$ cat config.mk
export PLATFORM = ihp-sg13g2
export DESIGN_NAME = lif_spike_layer
export DESIGN_NICKNAME = d
export VERILOG_FILES = /design/src/rtl/snn_pkg.sv /design/src/rtl/lif_update.sv /design/src/rtl/lif_spike_layer.sv
export SDC_FILE = /design/constraint.sdc
export NUM_CORES = 1
export LEC_CHECK = 0
export BUFFER_PORTS_ARGS = -buffer_cell sg13g2_buf_2
export CORE_MARGIN = 20
export CORE_UTILIZATION = 51
export DETAILED_ROUTE_END_ITERATION = 16
export PLACE_DENSITY = 0.77
export SYNTH_ARGS = -nofsm -noshare
export SYNTH_HDL_FRONTEND = slang
export SYNTH_HIERARCHICAL = 1
export SYNTH_SLANG_ARGS = --single-unit
$ cat constraint.sdc
create_clock -name clk -period 3.61 [get_ports clk]
set_clock_uncertainty 0.05 [all_clocks]
set_input_delay 0.722 -clock clk [delete_from_list [all_inputs] [get_ports clk]]
set_output_delay 0.722 -clock clk [all_outputs]
set_load 0.01 [all_outputs]
$ cat src/rtl/snn_pkg.sv
// snn_pkg
// Shared definitions for the spiking-network datapath: the LIF layer state
// encoding and the default geometry constants. The MVM accelerator also
// imports this package, so its row count and result width must stay in
// step with the LIF layer defaults below.
// No ports (package).
package snn_pkg;

    // Phases of the LIF layer: gather one row result per neuron, sweep
    // the neurons through the shared update unit, then hold the spikes
    // until the consumer takes them.
    typedef enum logic [1:0] {
        COLLECT = 2'd0,
        UPDATE  = 2'd1,
        PRESENT = 2'd2
    } lif_state_t;

    localparam int DEF_NEURONS    = 4;
    localparam int DEF_VWIDTH     = 10;
    localparam int DEF_THRESHOLD  = 128;
    localparam int DEF_LEAK_SHIFT = 3;

    // Geometry of the upstream MVM accelerator.
    localparam int MVM_ROWS    = 4;
    localparam int MVM_VALUE_W = 8;

endpackage

$ cat src/rtl/lif_update.sv
// lif_update
// Combinational leaky integrate-and-fire step for a single neuron. The top
// level owns one copy and time-multiplexes it over all neurons.
//
// Ports:
//   v         - current membrane potential (unsigned, VWIDTH bits)
//   in_val    - 8-bit synaptic input for this timestep
//   threshold - firing threshold
//   v_next    - membrane potential to store back
//   spike     - neuron fires this timestep
//
// Configuration macro: LIF_SOFT_RESET_EN
//   defined   -> after a spike the membrane keeps the residue above threshold
//   undefined -> after a spike the membrane is forced to zero
module lif_update
    import snn_pkg::*;
#(
    parameter int VWIDTH     = DEF_VWIDTH,
    parameter int LEAK_SHIFT = DEF_LEAK_SHIFT
) (
    input  logic [VWIDTH-1:0] v,
    input  logic [7:0]        in_val,
    input  logic [VWIDTH-1:0] threshold,
    output logic [VWIDTH-1:0] v_next,
    output logic              spike
);

    localparam logic [VWIDTH:0] VMAX = {1'b0, {VWIDTH{1'b1}}};

    logic [VWIDTH-1:0] leaked;
    logic [VWIDTH:0]   sum;
    logic [VWIDTH-1:0] vn;

    // Leak first (a shift of zero drains the whole membrane), then add the
    // input one bit wider than the membrane so the saturation test can see
    // the carry, clamp, and compare against the threshold.
    always_comb begin
        leaked = v - (v >> LEAK_SHIFT);
        sum    = {1'b0, leaked} + {{(VWIDTH + 1 - 8){1'b0}}, in_val};
        vn     = (sum > VMAX) ? {VWIDTH{1'b1}} : sum[VWIDTH-1:0];
        spike  = (vn >= threshold);
`ifdef LIF_SOFT_RESET_EN
        v_next = spike ? (vn - threshold) : vn;
`else
        v_next = spike ? '0 : vn;
`endif
    end

endmodule

$ cat src/rtl/lif_spike_layer.sv
// lif_spike_layer
// Integrates the per-row 8-bit results of the sparse MVM accelerator into
// leaky integrate-and-fire membranes (one neuron per matrix row) and
// presents one spike vector per timestep.
//
// Ports:
//   clk, rst_n   - clock and asynchronous active-low reset
//   output_val   - MVM row result, valid on each level change of sending_out
//   sending_out  - MVM toggle strobe (must reset to 0 along with this block)
//   clear        - synchronous clear of membranes, buffer and collection
//   spike_ready  - consumer accepts spike_train
//   spike_train  - spikes of the last timestep (kept after acceptance)
//   spike_valid  - spike_train is new and not yet accepted
//   timestep     - number of accepted timesteps, wraps at 255
//   overflow     - sticky: a strobe arrived while not collecting
//
// Configuration macro: LIF_SOFT_RESET_EN (soft membrane reset on spike,
// implemented inside lif_update).
module lif_spike_layer
    import snn_pkg::*;
#(
    parameter int NEURONS    = DEF_NEURONS,
    parameter int VWIDTH     = DEF_VWIDTH,
    parameter int THRESHOLD  = DEF_THRESHOLD,
    parameter int LEAK_SHIFT = DEF_LEAK_SHIFT
) (
    input  logic               clk,
    input  logic               rst_n,
    input  logic [7:0]         output_val,
    input  logic               sending_out,
    input  logic               clear,
    input  logic               spike_ready,
    output logic [NEURONS-1:0] spike_train,
    output logic               spike_valid,
    output logic [7:0]         timestep,
    output logic               overflow
);

    localparam int              IDXW = (NEURONS > 1) ? $clog2(NEURONS) : 1;
    localparam logic [IDXW-1:0] LAST = IDXW'(NEURONS - 1);
    localparam logic [VWIDTH-1:0] THR = VWIDTH'(THRESHOLD);

    lif_state_t state;
    lif_state_t state_next;

    logic               tog_q;
    logic               stb;
    logic [IDXW-1:0]    idx;
    logic [IDXW-1:0]    k;
    logic [7:0]         in_buf [NEURONS];
    logic [VWIDTH-1:0]  v_mem  [NEURONS];
    logic [NEURONS-1:0] spk;
    logic [NEURONS-1:0] spk_now;
    logic [VWIDTH-1:0]  v_next;
    logic               fire;

    // Every level change of sending_out is one delivered row; the value is
    // taken on the same edge the change is seen.
    assign stb = sending_out ^ tog_q;

    lif_update #(
        .VWIDTH     (VWIDTH),
        .LEAK_SHIFT (LEAK_SHIFT)
    ) u_update (
        .v         (v_mem[k]),
        .in_val    (in_buf[k]),
        .threshold (THR),
        .v_next    (v_next),
        .spike     (fire)
    );

    // The spike vector including the neuron being updated this cycle, so
    // the last neuron's result reaches spike_train on the same edge.
    always_comb begin
        spk_now    = spk;
        spk_now[k] = fire;
    end

    // Phase sequencing: leave COLLECT on the capture of the last row, sweep
    // every neuron once in UPDATE, and wait in PRESENT for the handshake.
    // clear always returns to COLLECT.
    always_comb begin
        state_next = state;
        case (state)
            COLLECT: if (stb && idx == LAST) state_next = UPDATE;
            UPDATE:  if (k == LAST)          state_next = PRESENT;
            PRESENT: if (spike_ready)        state_next = COLLECT;
            default:                         state_next = COLLECT;
        endcase
        if (clear) state_next = COLLECT;
    end

    // State register.
    always_ff @(posedge clk or negedge rst_n) begin
        if (!rst_n) state <= COLLECT;
        else        state <= state_next;
    end

    // Datapath: row capture, time-multiplexed membrane update, spike
    // presentation and the sticky overflow flag. A strobe that arrives
    // outside COLLECT, including on the accepting edge, is dropped so the
    // next timestep always starts at row 0.
    always_ff @(posedge clk or negedge rst_n) begin
        if (!rst_n) begin
            tog_q       <= 1'b0;
            idx         <= '0;
            k           <= '0;
            spk         <= '0;
            spike_train <= '0;
            spike_valid <= 1'b0;
            timestep    <= '0;
            overflow    <= 1'b0;
            for (int i = 0; i < NEURONS; i++) begin
                in_buf[i] <= '0;
                v_mem[i]  <= '0;
            end
        end else if (clear) begin
            tog_q       <= sending_out;
            idx         <= '0;
            k           <= '0;
            spike_valid <= 1'b0;
            overflow    <= 1'b0;
            for (int i = 0; i < NEURONS; i++) begin
                in_buf[i] <= '0;
                v_mem[i]  <= '0;
            end
        end else begin
            tog_q <= sending_out;
            if (stb && state != COLLECT) overflow <= 1'b1;
            case (state)
                COLLECT: begin
                    if (stb) begin
                        in_buf[idx] <= output_val;
                        if (idx == LAST) begin
                            idx <= '0;
                            k   <= '0;
                        end else begin
                            idx <= idx + IDXW'(1);
                        end
                    end
                end
                UPDATE: begin
                    v_mem[k] <= v_next;
                    spk      <= spk_now;
                    if (k == LAST) begin
                        k           <= '0;
                        spike_train <= spk_now;
                        spike_valid <= 1'b1;
                    end else begin
                        k <= k + IDXW'(1);
                    end
                end
                PRESENT: begin
                    if (spike_ready) begin
                        spike_valid <= 1'b0;
                        timestep    <= timestep + 8'd1;
                    end
                end
                default: ;
            endcase
        end
    end

endmodule

After elaboration in Yosys (flattened, before gate mapping)
Index checks and enable logic that the tools add are counted.
Widths: inputs -> output; s select.
{"block": "word_totals", "ff_bits": 97, "in_bits": 13, "output_inout_bits": 14, "elab_cells": 105}
{"block": "op_classes", "n_addsub": 5, "n_lt_le_gt_ge": 8, "n_eq_ne": 9, "muxes": 42, "bitwise": 4, "n_reduce_logical": 20}
{"op": "$mux 32", "n": 3}
{"op": "$mux 40", "n": 2}
{"op": "$mux 10", "n": 5}
{"op": "$bwmux 40", "n": 1}
{"op": "$bwmux 32", "n": 1}
{"op": "$mux 2", "n": 12}
{"op": "$mux 8", "n": 3}
{"op": "$bmux 10 s2", "n": 1}
{"op": "$demux 10 s2", "n": 1}
{"op": "$bmux 8 s2", "n": 1}
{"op": "$demux 8 s2", "n": 1}
{"op": "$ne 3x3->1 const B", "n": 5}
{"op": "$reduce_and 3->1", "n": 5}
{"op": "$add 10x8->11", "n": 1}
{"op": "$gt 11x10->1 const B", "n": 1}
{"op": "$ge 10x8->1 const B", "n": 1}
{"op": "$reduce_bool 2->1", "n": 5}
{"op": "$sub 10x7->10", "n": 1}
{"op": "$add 8x1->8 const B", "n": 1}
{"op": "$eq 2x2->1 const B", "n": 3}
{"op": "$ge 3x3->1 const B", "n": 2}
{"op": "$lt 3x1->1 const B", "n": 2}
{"op": "$mux 1", "n": 6}
{"op": "$not 2->3", "n": 2}
{"op": "other kinds (15)", "n": 22}

Logic depth before layout (Yosys ltp)
Gate-level depths: netlist of run 1.
{"block": "depth", "depth_word": 13, "mapped_depth": 21, "ltp_nobuf": 17}

Hierarchy
The synthesis of run 1 kept the hierarchy.
{"mod": "lif_spike_layer", "n_inst": 1, "cells_per_inst": 375, "area_each_um2": 8023.5, "seq_area_each_um2": 4702.9}
{"mod": "lif_update", "n_inst": 1, "cells_per_inst": 232, "area_each_um2": 2376.6, "seq_area_each_um2": 0.0}

Least setup slack after synthesis of run 1
OpenSTA, ideal clock, no wires.
{"block": "synth_path", "path_kind": "reg2reg", "start": "register k[1]", "end": "register v_mem[26] in the netlist's numbering", "setup_time_ps": 117, "arrival_time_ps": 2980, "t_required_ps": 3443, "path_slack_ps": 463, "stages_incl_launch_ff": 22, "n_path_buf": 4, "synth_period_minus_slack_ps": 3147, "path_cell_list": "dfrbpq_1 -> buf_2 -> buf_2 -> mux4_1 -> buf_8 -> nor2b_1 -> a21oi_1 -> nor3_1 -> xnor2_1 -> a221oi_1 -> o21ai_1 -> a21o_2 -> a21oi_1 -> xor2_1 -> a221oi_1 -> or4_2 -> nand4_1 -> a22oi_1 -> buf_4 -> a21oi_1 -> a22oi_1 -> inv_1"}
{"block": "synth_via", "elab_chain_len": 13, "elab_cells_between_ends": 21, "cone_classes": "add/sub (2); order compare (4); mux (13); bitwise (1); reduce/logical (1)"}
{"item": "start, declared", "line": "lif_spike_layer.sv:49", "text": "logic [IDXW-1:0] k;"}
{"item": "start signal, assigned", "line": "lif_spike_layer.sv:150", "text": "k <= k + IDXW'(1);"}
{"item": "$not 2->3 (not written as such) *", "line": "lif_spike_layer.sv:65, lif_spike_layer.sv:66"}
{"item": "$bmux 10 s2", "line": "lif_spike_layer.sv:65", "text": ".v (v_mem[k]),"}
{"item": "$mux 10 (not written as such) (2 in series)", "line": "lif_spike_layer.sv:65"}
{"item": "$sub 10x7->10", "line": "lif_update.sv:38", "text": "leaked = v - (v >> LEAK_SHIFT);"}
{"item": "$add 10x8->11 *", "line": "lif_update.sv:39", "text": "sum = {1'b0, leaked} + {{(VWIDTH + 1 - 8){1'b0}}, in_val};"}
{"item": "$gt 11x10->1", "line": "lif_update.sv:40", "text": "vn = (sum > VMAX) ? {VWIDTH{1'b1}} : sum[VWIDTH-1:0];"}
{"item": "$mux 10 *", "line": "lif_update.sv:40"}
{"item": "$ge 10x8->1 *", "line": "lif_update.sv:41", "text": "spike = (vn >= threshold);"}
{"item": "net fire", "line": "lif_spike_layer.sv:55", "text": "logic fire;"}
{"item": "$mux 10 *", "line": "lif_update.sv:45", "text": "v_next = spike ? '0 : vn;"}
{"item": "net v_next[6]", "line": "lif_spike_layer.sv:54", "text": "logic [VWIDTH-1:0] v_next;"}
{"item": "$bwmux 40 *", "line": "lif_spike_layer.sv:143", "text": "v_mem[k] <= v_next;"}
{"item": "$mux 40 *", "line": "lif_spike_layer.sv:130", "text": "case (state)"}
{"item": "$mux 40 *", "line": "lif_spike_layer.sv:117", "text": "end else if (clear) begin"}
{"item": "end signal, assigned by index", "line": "lif_spike_layer.sv:143"}
{"item": "end, declared", "line": "lif_spike_layer.sv:51", "text": "logic [VWIDTH-1:0] v_mem [NEURONS];"}
The timed path passes the listed nets; every way through them passes the cells marked *. The select of a mux whose other input is x is not followed.
A chain may end at the register's enable or synchronous reset.

Worst setup path after layout of run 1
{"block": "layout_path", "start": "register k[0]", "end": "register v_mem[20] in the netlist's numbering"}
The elaborated chain is that of the path after synthesis.

==> flow_metrics.py, run 1 <==
metrics = {
    "routing": {
        "first_pass_iters": 6,
        "drt_iter0_markers": 326,
        "drt_wl_total_mm": 19.1,
        "antenna_left": 0,
        "dr_total_vias": 4876,
        "via_per_inst": 6.77,
        "drc": 0,
        "wl_per_cell_um": 26.6,
    },
    "synth": {
        "yosysWarnings": 4,
        "ys_types": 40,
        "synth_comb_area_leader": "simple AND/OR/NAND/NOR gates",
        "synth_seq_cells": 96,
        "yosys.area_share.simple": 0.172,
        "synth.area.mux_share": 0.133,
        "ys_seq_area_frac": 0.452,
        "synth_compound_area_frac": 0.129,
        "synth-main-ff-cell": "dfrbpq_1",
        "syn_area_um2": 10400,
        "synth-xor-area-share": 0.0419,
        "syn_avg_cell_area_um2": 17.1,
        "syn_inst": 607,
    },
    "layout": {
        "layout_commonest_cell": "dfrbpq_1",
        "drive_gt1_frac": 0.103,
        "diodes": 0,
        "fin_nets": 735,
        "area_growth_pct": 13.1,
        "final_cell_mix": "dfrbpq_1 (96), buf_1 (66), inv_1 (65), a22oi_1 (49), nor2_1 (40)",
    },
    "global_route": {
        "grtUsageTotal": 0.0774,
        "grt_pass1_wl_mm": 30.5,
        "globalRouteOverflowTotal": 0,
        "grt_max_degree": 17,
        "antenna_found_initial": 0,
        "first_global_vias": 4800,
    },
    "clock_tree": {
        "clk_latency_ns": 0.30,
        "cts_made_buffers": 17,
        "ctsRootBufferMaster": "buf_8",
        "cts_hold_buf": 0,
        "cts_tree": "done",
        "clk_pin_slew_ns": 0.03,
        "clock_path_buffers": 2,
        "cts_sinks": 96,
        "cts.htree.levels": 4,
    },
    "setup_path": {
        "worstPathRequired_ns": 3.74,
        "critPathLaunchType": "flop",
        "r2r-start": "k[0]",
        "rr_endpoint": "v_mem[20]",
        "crit_type": "reg -> reg",
        "arrival_ns": 3.56,
        "critPathCaptureType": "flop",
        "rrSetupSlack_ns": 0.18,
        "r2r_cells": 22,
        "crit_fanout": 8,
    },
    "sta": {
        "max_freq_mhz": 291,
        "setup_tns_ns": 0,
        "min_period_ns": 3.43,
        "post-route-period-util": 0.951,
        "relSlewSlack": 0.724,
        "tightest_slew_ns": 0.691,
        "hold_viol_final": 0,
        "setup-violations-final": 0,
        "drv_fanout": 1,
        "slew_violations": 0,
    },
    "pwr": {
        "clkPwrFrac": 0.364,
        "p_int_mw": 2.23,
        "ir_drop_v": 0.00468,
        "power_mw": 2.67,
        "sw_frac_of_total": 0.162,
        "p_comb_frac": 0.079,
        "power_density_nw_per_um2": 227,
        "seqPwrFrac": 0.558,
        "p_sw_mw": 0.431,
        "p_leak_nw": 587,
    },
    "hold_path": {
        "hold-path-endpoint": "timestep[7]",
        "hold_path_class": "reg -> reg",
        "hold_start": "timestep[7]",
        "min_path_cells": 1,
    },
    "floorplanning": {
        "std_cell_rows": 37,
        "die_h_um": 183,
        "dieArea_um2": 33400,
        "core_region_area_um2": 19900,
        "die_w_um": 183,
        "tapCellCount": 0,
        "io_pins": 27,
        "start_util": 0.522,
    },
    "run_status": {
        "status": "complete, but fails checks",
        "violations": "max-fanout violations",
    },
    "placed_design": {
        "place_hpwl_mm": 14.3,
        "gp_congestion": 0.506,
        "port-buffer-count": 26,
    },
    "job": {
        "maxCapViolCount": 0,
    },
}
-- layer usage --
layer | wire length (um) | track usage
Metal5 | 0 | 0
Metal3 | 7790 | 0.111
Metal2 | 10400 | 0.210
Metal4 | 922 | 0
-- power groups by stage --
stage	Clock, mW	Sequential, mW	Combinational, mW
final	0.970	1.49	0.209
after global routing	1.01	1.49	0.230
after CTS	0.981	1.49	0.204
after detailed placement	0	1.50	0.202
after global placement	0	1.50	0.195
after floorplan	0	1.50	0.147
-- cell families (layout without fill, tap and decap cells) --
| family | Yosys count | after routing |
|---|---|---|
| AND/OR/NAND/NOR | 199 | 199 |
| buffers and inverters | 94 | 184 |
| XOR/XNOR | 30 | 30 |
| other | 2 | 25 |
| flip-flops | 96 | 96 |
| AO/OA/AOI/OAI | 130 | 130 |
| multiplexers | 56 | 56 |
-- worst max path at each step --
| stage | from | to |
|---|---|---|
| 3_3_place_gp | k[1] | v_mem[21] |
| 6_report | k[0] | v_mem[20] |
| 4_1_cts | k[1] | v_mem[34] |
| 5_1_grt | k[0] | v_mem[20] |
| 3_5_place_dp | k[1] | v_mem[34] |
| 2_1_floorplan | k[1] | v_mem[26] |
-- synthesized netlist by cell type (2+ instances only) --
cell       n  area share
inv_1     65       0.034
nor4_1     2      0.0021
buf_2      9      0.0079
a21oi_2    3      0.0042
mux2_1    32       0.056
buf_8      6       0.014
buf_1      7      0.0049
mux2_2     6       0.012
xnor2_1   24       0.033
nand2b_1  21       0.018
dfrbpq_1  96        0.45
and3_1     7      0.0085
nor2_1    42       0.029
nand2_1   33       0.023
mux4_1    18       0.066
nor3_2     2      0.0031
or3_1      2      0.0024
and2_1    14       0.012
a21o_1     5      0.0061
nand3_1    4      0.0035
or2_1      5      0.0044
nor3_1    10      0.0087
buf_4      7      0.0098
a21oi_1   39       0.034
or4_2      2      0.0031
nand4_1   10       0.010
o21ai_1   26       0.023
a22oi_1   49       0.051
xor2_1     6      0.0084
and4_2     2      0.0031
a221oi_1   7      0.0098
nor2b_1   38       0.033
-- through the flow --
step | worst slack [ns] | utilization | std cells | instance area (um2) | hold WS (ns)
6_report | 0.177 | 0.590 | 720 | 11800 | 0.243
5_1_grt | -0.0240 | 0.590 | 720 | 11800 | 0.264
4_1_cts | 0.000918 | 0.581 | 699 | 11600 | 0.243
3_5_place_dp | -0.0435 | 0.543 | 679 | 10800 | 0.234
3_3_place_gp | 0.176 | 0.543 | 679 | 10800 | 0.225
2_1_floorplan | 0.463 | - | 630 | 10600 | 0.228
-- layout make-up --
class,count,area (um2)
multi-input combinational,415,4960
clock buffer,17,749
timing repair buffer,102,816
tie,25,181
fill,991,8170
inverter,65,354
sequential,96,4700
-- critical path: stages, from the launching register on --
cell and delay, ns:
dfrbpq_1 0.24, buf_4 0.17, mux4_1 0.16, buf_1 0.15
nor2_1 0.06, o21ai_1 0.13, a221oi_1 0.11, buf_2 0.11
o21ai_1 0.19, buf_2 0.14, buf_1 0.08, mux2_2 0.18
a21o_2 0.16, a21oi_1 0.13, xor2_1 0.15, a221oi_1 0.13
or4_2 0.30, nand4_1 0.06, a22oi_1 0.10, buf_2 0.16
nor2_1 0.17, a22oi_1 0.12, inv_1 0.05
-- repair_timing --
| action | in CTS | in global routing |
|---|---|---|
| cloned | 0 | 0 |
| endpoints found under the setup margin | 7 | 40 |
| setup buffers | 3 | 21 |
| gates resized for setup | 0 | 6 |
| pin swaps | 2 | 8 |
-- registers in the layout, indices dropped and copies added (netlist names) --
signal	flops
state	2
v_mem	40
k	2
timestep	8
spike_valid	1
in_buf	32
spike_train	4
tog_q	1
idx	2
overflow	1
spk	3
Power figures use the tool's default switching activity.
==> run 2: changes to the inputs <==
Settings changed: ABC_AREA set to 1, CTS_BUF_LIST set to sg13g2_buf_8.
==> run 2 against run 1 <==
Net effect:
- the flow still finishes with violations (max-fanout violations)
- clock-buffer cell count is the same
- first-iteration DRC count increased by 0.31%
- synthesized cell count up 9.2%
- hold slack worse by 0.0069 ns
- register-to-register slack improved by 0.21 ns
- sequential share of layout area is 4.9 points higher
- via count down 4.6%
- maximum frequency increased by 6.6%
- critical path type unchanged
==> flow_metrics.py, run 2 <==
metrics = {
    "routing": {
        "drt_iter0_markers": 327,
        "wl_per_cell_um": 23.7,
        "via_per_inst": 6.20,
        "first_pass_iters": 4,
        "dr_total_vias": 4651,
        "antenna_left": 0,
        "drc": 0,
        "drt_wl_total_mm": 17.8,
    },
    "global_route": {
        "globalRouteOverflowTotal": 0,
        "grt_max_degree": 17,
        "antenna_found_initial": 0,
        "grtUsageTotal": 0.0802,
        "first_global_vias": 4623,
        "grt_pass1_wl_mm": 29.1,
    },
    "clock_tree": {
        "cts_setup_buffers": 0,
        "clock_path_buffers": 2,
        "cts_made_buffers": 17,
        "cts_tree": "done",
        "cts_sinks": 96,
        "ctsRootBufferMaster": "buf_8",
        "clk_latency_ns": 0.23,
        "cts.htree.levels": 4,
        "clk_pin_slew_ns": 0.03,
        "cts_hold_buf": 0,
    },
    "layout": {
        "layout_commonest_cell": "nand2_1",
        "diodes": 0,
        "largest_reg_flops": 40,
        "top_register": "v_mem",
        "area_growth_pct": 9.44,
        "fin_nets": 765,
        "final_cells": 750,
        "top_regs": "v_mem x40, in_buf x32, timestep x8",
        "final_cell_mix": "nand2_1 (203), dfrbpq_1 (96), inv_1 (58), o21ai_1 (53), buf_1 (46)",
        "stdcell_area_um2": 10500,
        "drive_gt1_frac": 0.120,
    },
    "synth": {
        "synth_area_leader_cell": "dfrbpq_1",
        "synth_seq_cells": 96,
        "synth-main-ff-cell": "dfrbpq_1",
        "synth_common_cells": "nand2_1 (203), dfrbpq_1 (96), inv_1 (58)",
        "syn_avg_cell_area_um2": 14.4,
        "synthMostInstantiatedCell": "nand2_1",
        "syn_inst": 663,
        "ys_types": 29,
        "yosys.area.top_type_share": 0.491,
        "yosysWarnings": 4,
        "ys_seq_area_frac": 0.491,
        "syn_area_um2": 9570,
        "synth.area.top_cells": "dfrbpq_1 (49%), nand2_1 (15%), o21ai_1 (5.0%)",
    },
    "setup_path": {
        "arrival_ns": 3.26,
        "critPathSlowestCell": "dfrbpq_1",
        "critical-path-top-delay-family": "simple AND/OR/NAND/NOR gates",
        "critical-path-max-stage-delay_ns": 0.21,
        "setup.worst_path.start": "k[0]",
        "rrSetupSlack_ns": 0.39,
        "critPathCaptureType": "flop",
        "crit_type": "reg -> reg",
        "timing.critical_path.buf_inv": 6,
        "r2r-start": "k[0]",
        "worstPathRequired_ns": 3.65,
        "crit_fanout": 8,
        "critPathLaunchType": "flop",
    },
    "sta": {
        "tightest_slew_ns": 0.587,
        "relSlewSlack": 0.766,
        "drv_fanout": 1,
        "setup-violations-final": 0,
        "post-route-period-util": 0.892,
        "rsz0062_at_grt": "false",
        "hold_viol_final": 0,
        "min_period_ns": 3.22,
        "max_freq_mhz": 311,
        "slew_violations": 0,
        "setup_tns_ns": 0,
    },
    "floorplanning": {
        "dieArea_um2": 31300,
        "die_h_um": 177,
        "die_w_um": 177,
        "core_region_area_um2": 18100,
        "tapCellCount": 0,
        "start_util": 0.529,
        "io_pins": 27,
        "std_cell_rows": 35,
    },
    "placed_design": {
        "dp_cells": 733,
        "place_hpwl_mm": 13.9,
        "port-buffer-count": 26,
        "placed_area_um2": 10100,
        "gp_congestion": 0.498,
    },
    "run_status": {
        "status": "complete, but fails checks",
        "violations": "max-fanout violations",
    },
    "job": {
        "maxCapViolCount": 0,
    },
    "pwr": {
        "power_mw": 3.87,
        "power_density_nw_per_um2": 369,
        "p_leak_nw": 523,
        "ir_drop_v": 0.0112,
    },
    "hold_path": {
        "hold_path_class": "reg -> reg",
        "hold_start": "in_buf[14]",
    },
}
-- run 2: worst register-to-register path: cells and delay by family, from the launching register on --
| kind | cells | stage delay [ns] |
|---|---|---|
| flops | 1 | 0.21 |
| buf+inv | 6 | 0.67 |
| simple gates | 21 | 1.48 |
| compound gates | 6 | 0.68 |
-- run 2: kinds of logic after synthesis --
| kind of cell | Yosys count | share of synthesized area |
|---|---|---|
| buffers and inverters | 83 | 0.0586 |
| XOR/XNOR | 27 | 0.0409 |
| other | 2 | 0.00152 |
| AND/OR/NAND/NOR | 341 | 0.286 |
| AO/OA/AOI/OAI | 114 | 0.121 |
| flip-flops | 96 | 0.491 |
-- run 2: metal layers --
layer,wire (um),vias up,GRT usage
Metal5,18,-,0
Metal4,705,2,0.00437
Metal3,7550,130,0.121
Metal2,9540,2141,0.205
Metal1,-,2378,-
-- run 2: stage by stage --
step	hold WS, ns	util	worst slack, ns
CTS	0.238	0.579	0.376
global route	0.245	0.579	0.0105
floorplan	0.216	-	0.685
detailed placement	0.228	0.556	0.399
global placement	0.221	0.556	0.521
finish	0.236	0.579	0.390
-- run 2: layout make-up --
type	count	area, um2
clock buffer	17	401
inverter	62	352
timing repair buffer	74	588
fill	999	7620
sequential	96	4700
multi-input combinational	482	4290
tie	19	138
-- run 2: final timing paths --
| path | cells past startpoint | endpoint |
|---|---|---|
| worst max-delay path | 33 | v_mem[25] |
| worst min-delay path | 2 | in_buf[14] |
| worst max register to register | 33 | v_mem[25] |
| worst min register to register | 2 | in_buf[14] |
| max in group asynchronous | 4 | v_mem[3] |
| min in group asynchronous | 1 | timestep[7] |
-- run 2: power by group --
group | internal, mW | switching, mW | total (mW)
logic | 0.551 | 1.06 | 1.61
registers | 1.60 | 0.0459 | 1.64
clock network | 0.343 | 0.266 | 0.610
total | 2.49 | 1.37 | 3.87
-- run 2: repair_timing --
| action | in CTS | in global routing |
|---|---|---|
| endpoints found under the hold margin | 0 | 0 |
| gates resized for setup | 0 | 2 |
| endpoints found under the setup margin | 0 | 20 |
==> run 3: changes to the inputs <==
Settings changed: CORE_UTILIZATION 51 to 29, PLACE_DENSITY 0.77 to 0.51, SKIP_LAST_GASP set to 1.
==> run 3 against run 2 <==
Net effect:
- the run still ends with max-fanout violations unresolved
- first-iteration DRC count shrank 68%
- maximum frequency grew 0.99%
- sequential cell count unchanged
- die area grew 57%
==> flow_metrics.py, run 3 (synthesis gave the netlist of run 2 again) <==
metrics = {
    "layout": {
        "finish.utilization": 0.326,
        "largest_reg_flops": 40,
        "top_regs": "v_mem x40, in_buf x32, timestep x8",
        "diodes": 0,
        "final_cell_mix": "nand2_1 (203), dfrbpq_1 (96), inv_1 (56), o21ai_1 (53), buf_1 (47)",
        "fin_nets": 769,
        "area_growth_pct": 9.88,
        "drive_gt1_frac": 0.127,
        "layout_commonest_cell": "nand2_1",
        "top_register": "v_mem",
        "stdcell_area_um2": 10500,
    },
    "clock_tree": {
        "cts_sinks": 96,
        "cts_tree": "done",
        "cts.htree.levels": 4,
        "ctsRootBufferMaster": "buf_8",
        "clock_path_buffers": 2,
        "clk_latency_ns": 0.23,
        "clk_pin_slew_ns": 0.03,
        "cts_made_buffers": 17,
    },
    "sta": {
        "rsz0062_at_grt": "false",
        "max_freq_mhz": 314,
        "slew_violations": 0,
        "setup_tns_ns": 0,
        "drv_fanout": 1,
        "hold_viol_final": 0,
        "worst_hold_slack_ns": 0.229,
        "post-route-period-util": 0.883,
        "setup-violations-final": 0,
        "min_period_ns": 3.19,
        "tightest_slew_ns": 0.598,
        "relSlewSlack": 0.761,
    },
    "floorplanning": {
        "io_pins": 27,
        "std_cell_rows": 47,
        "die_h_um": 222,
        "tapCellCount": 0,
        "die_w_um": 222,
        "start_util": 0.297,
        "core_region_area_um2": 32200,
        "dieArea_um2": 49100,
    },
    "setup_path": {
        "arrival_ns": 3.23,
        "critical-path-top-delay-family": "simple AND/OR/NAND/NOR gates",
        "critPathSlowestCell": "dfrbpq_1",
        "worstPathRequired_ns": 3.66,
        "timing.critical_path.buf_inv": 3,
        "crit_fanout": 8,
        "critPathLaunchType": "flop",
        "critPathCaptureType": "flop",
        "critical-path-max-stage-delay_ns": 0.23,
        "crit_type": "reg -> reg",
    },
    "placed_design": {
        "port-buffer-count": 26,
        "place_hpwl_mm": 14.1,
        "gp_congestion": 0.501,
        "placed_area_um2": 10100,
    },
    "routing": {
        "dr.max_layer_used": "Metal5",
        "metal2Wirelength_mm": 10.1,
        "metal4_length_um": 97,
        "via_per_inst": 5.86,
        "drc": 0,
        "wl_per_cell_um": 24.8,
        "wl_metal3_mm": 8.51,
        "drt_wl_total_mm": 18.7,
        "first_pass_iters": 4,
        "drt_iter0_markers": 106,
        "antenna_left": 0,
        "dr_total_vias": 4422,
    },
    "run_status": {
        "violations": "max-fanout violations",
        "status": "complete, but fails checks",
    },
    "global_route": {
        "grtUsageTotal": 0.0530,
        "first_global_vias": 4713,
        "globalRouteOverflowTotal": 0,
        "grt_pass1_wl_mm": 29.8,
        "grt_max_degree": 17,
        "antenna_found_initial": 0,
    },
    "pwr": {
        "ir_drop_v": 0.00870,
        "p_leak_nw": 1400,
        "power_density_nw_per_um2": 371,
    },
    "hold_path": {
        "hold_path_class": "reg -> reg",
    },
    "job": {
        "maxCapViolCount": 0,
    },
}
## run 3: final timing paths
kind / startpoint / to / slack, ns / cells after the start
worst min-delay path: timestep[7] / timestep[7] / 0.23 / 1
max in group asynchronous: rst_n / in_buf[29] / 2.11 / 4
worst max register to register: k[1] / v_mem[24] / 0.42 / 28
worst min register to register: timestep[7] / timestep[7] / 0.23 / 1
worst max-delay path: k[1] / v_mem[24] / 0.42 / 28
min in group asynchronous: rst_n / spk[1] / 0.67 / 1
## run 3: final cells by class
type                            instances  area [um2]
Inverter                               62         356
Timing Repair Buffer                   78         622
Multi-Input combinational cell        482        4300
Tie cell                               19         138
Sequential cell                        96        4700
Clock buffer                           17         401
Fill cell                            2157       21700
## run 3: layer usage
metal,track usage,up-vias
Metal5,0,-
Metal4,0.00190,2
Metal3,0.0885,17
Metal2,0.126,2024
Metal1,-,2379
## run 3: stage by stage
stage	setup WS, ns	power [mW]	instances
global placement	0.298	3.28	736
detailed placement	0.244	3.28	736
floorplan	0.685	2.94	680
global route	0.00172	4.18	754
finish	0.422	3.91	754
CTS	0.232	3.90	753
## run 3: what timing repair did
item	4_1_cts	5_1_grt
hold endpoints to repair	0	0
gates resized for setup	0	7
setup endpoints to repair	0	31
hold buffers	0	0
setup buffers	0	1
## run 3: power breakdown
group,switching (mW),internal (mW)
registers,0.0437,1.60
logic,1.08,0.565
clock network,0.269,0.343
total,1.40,2.51
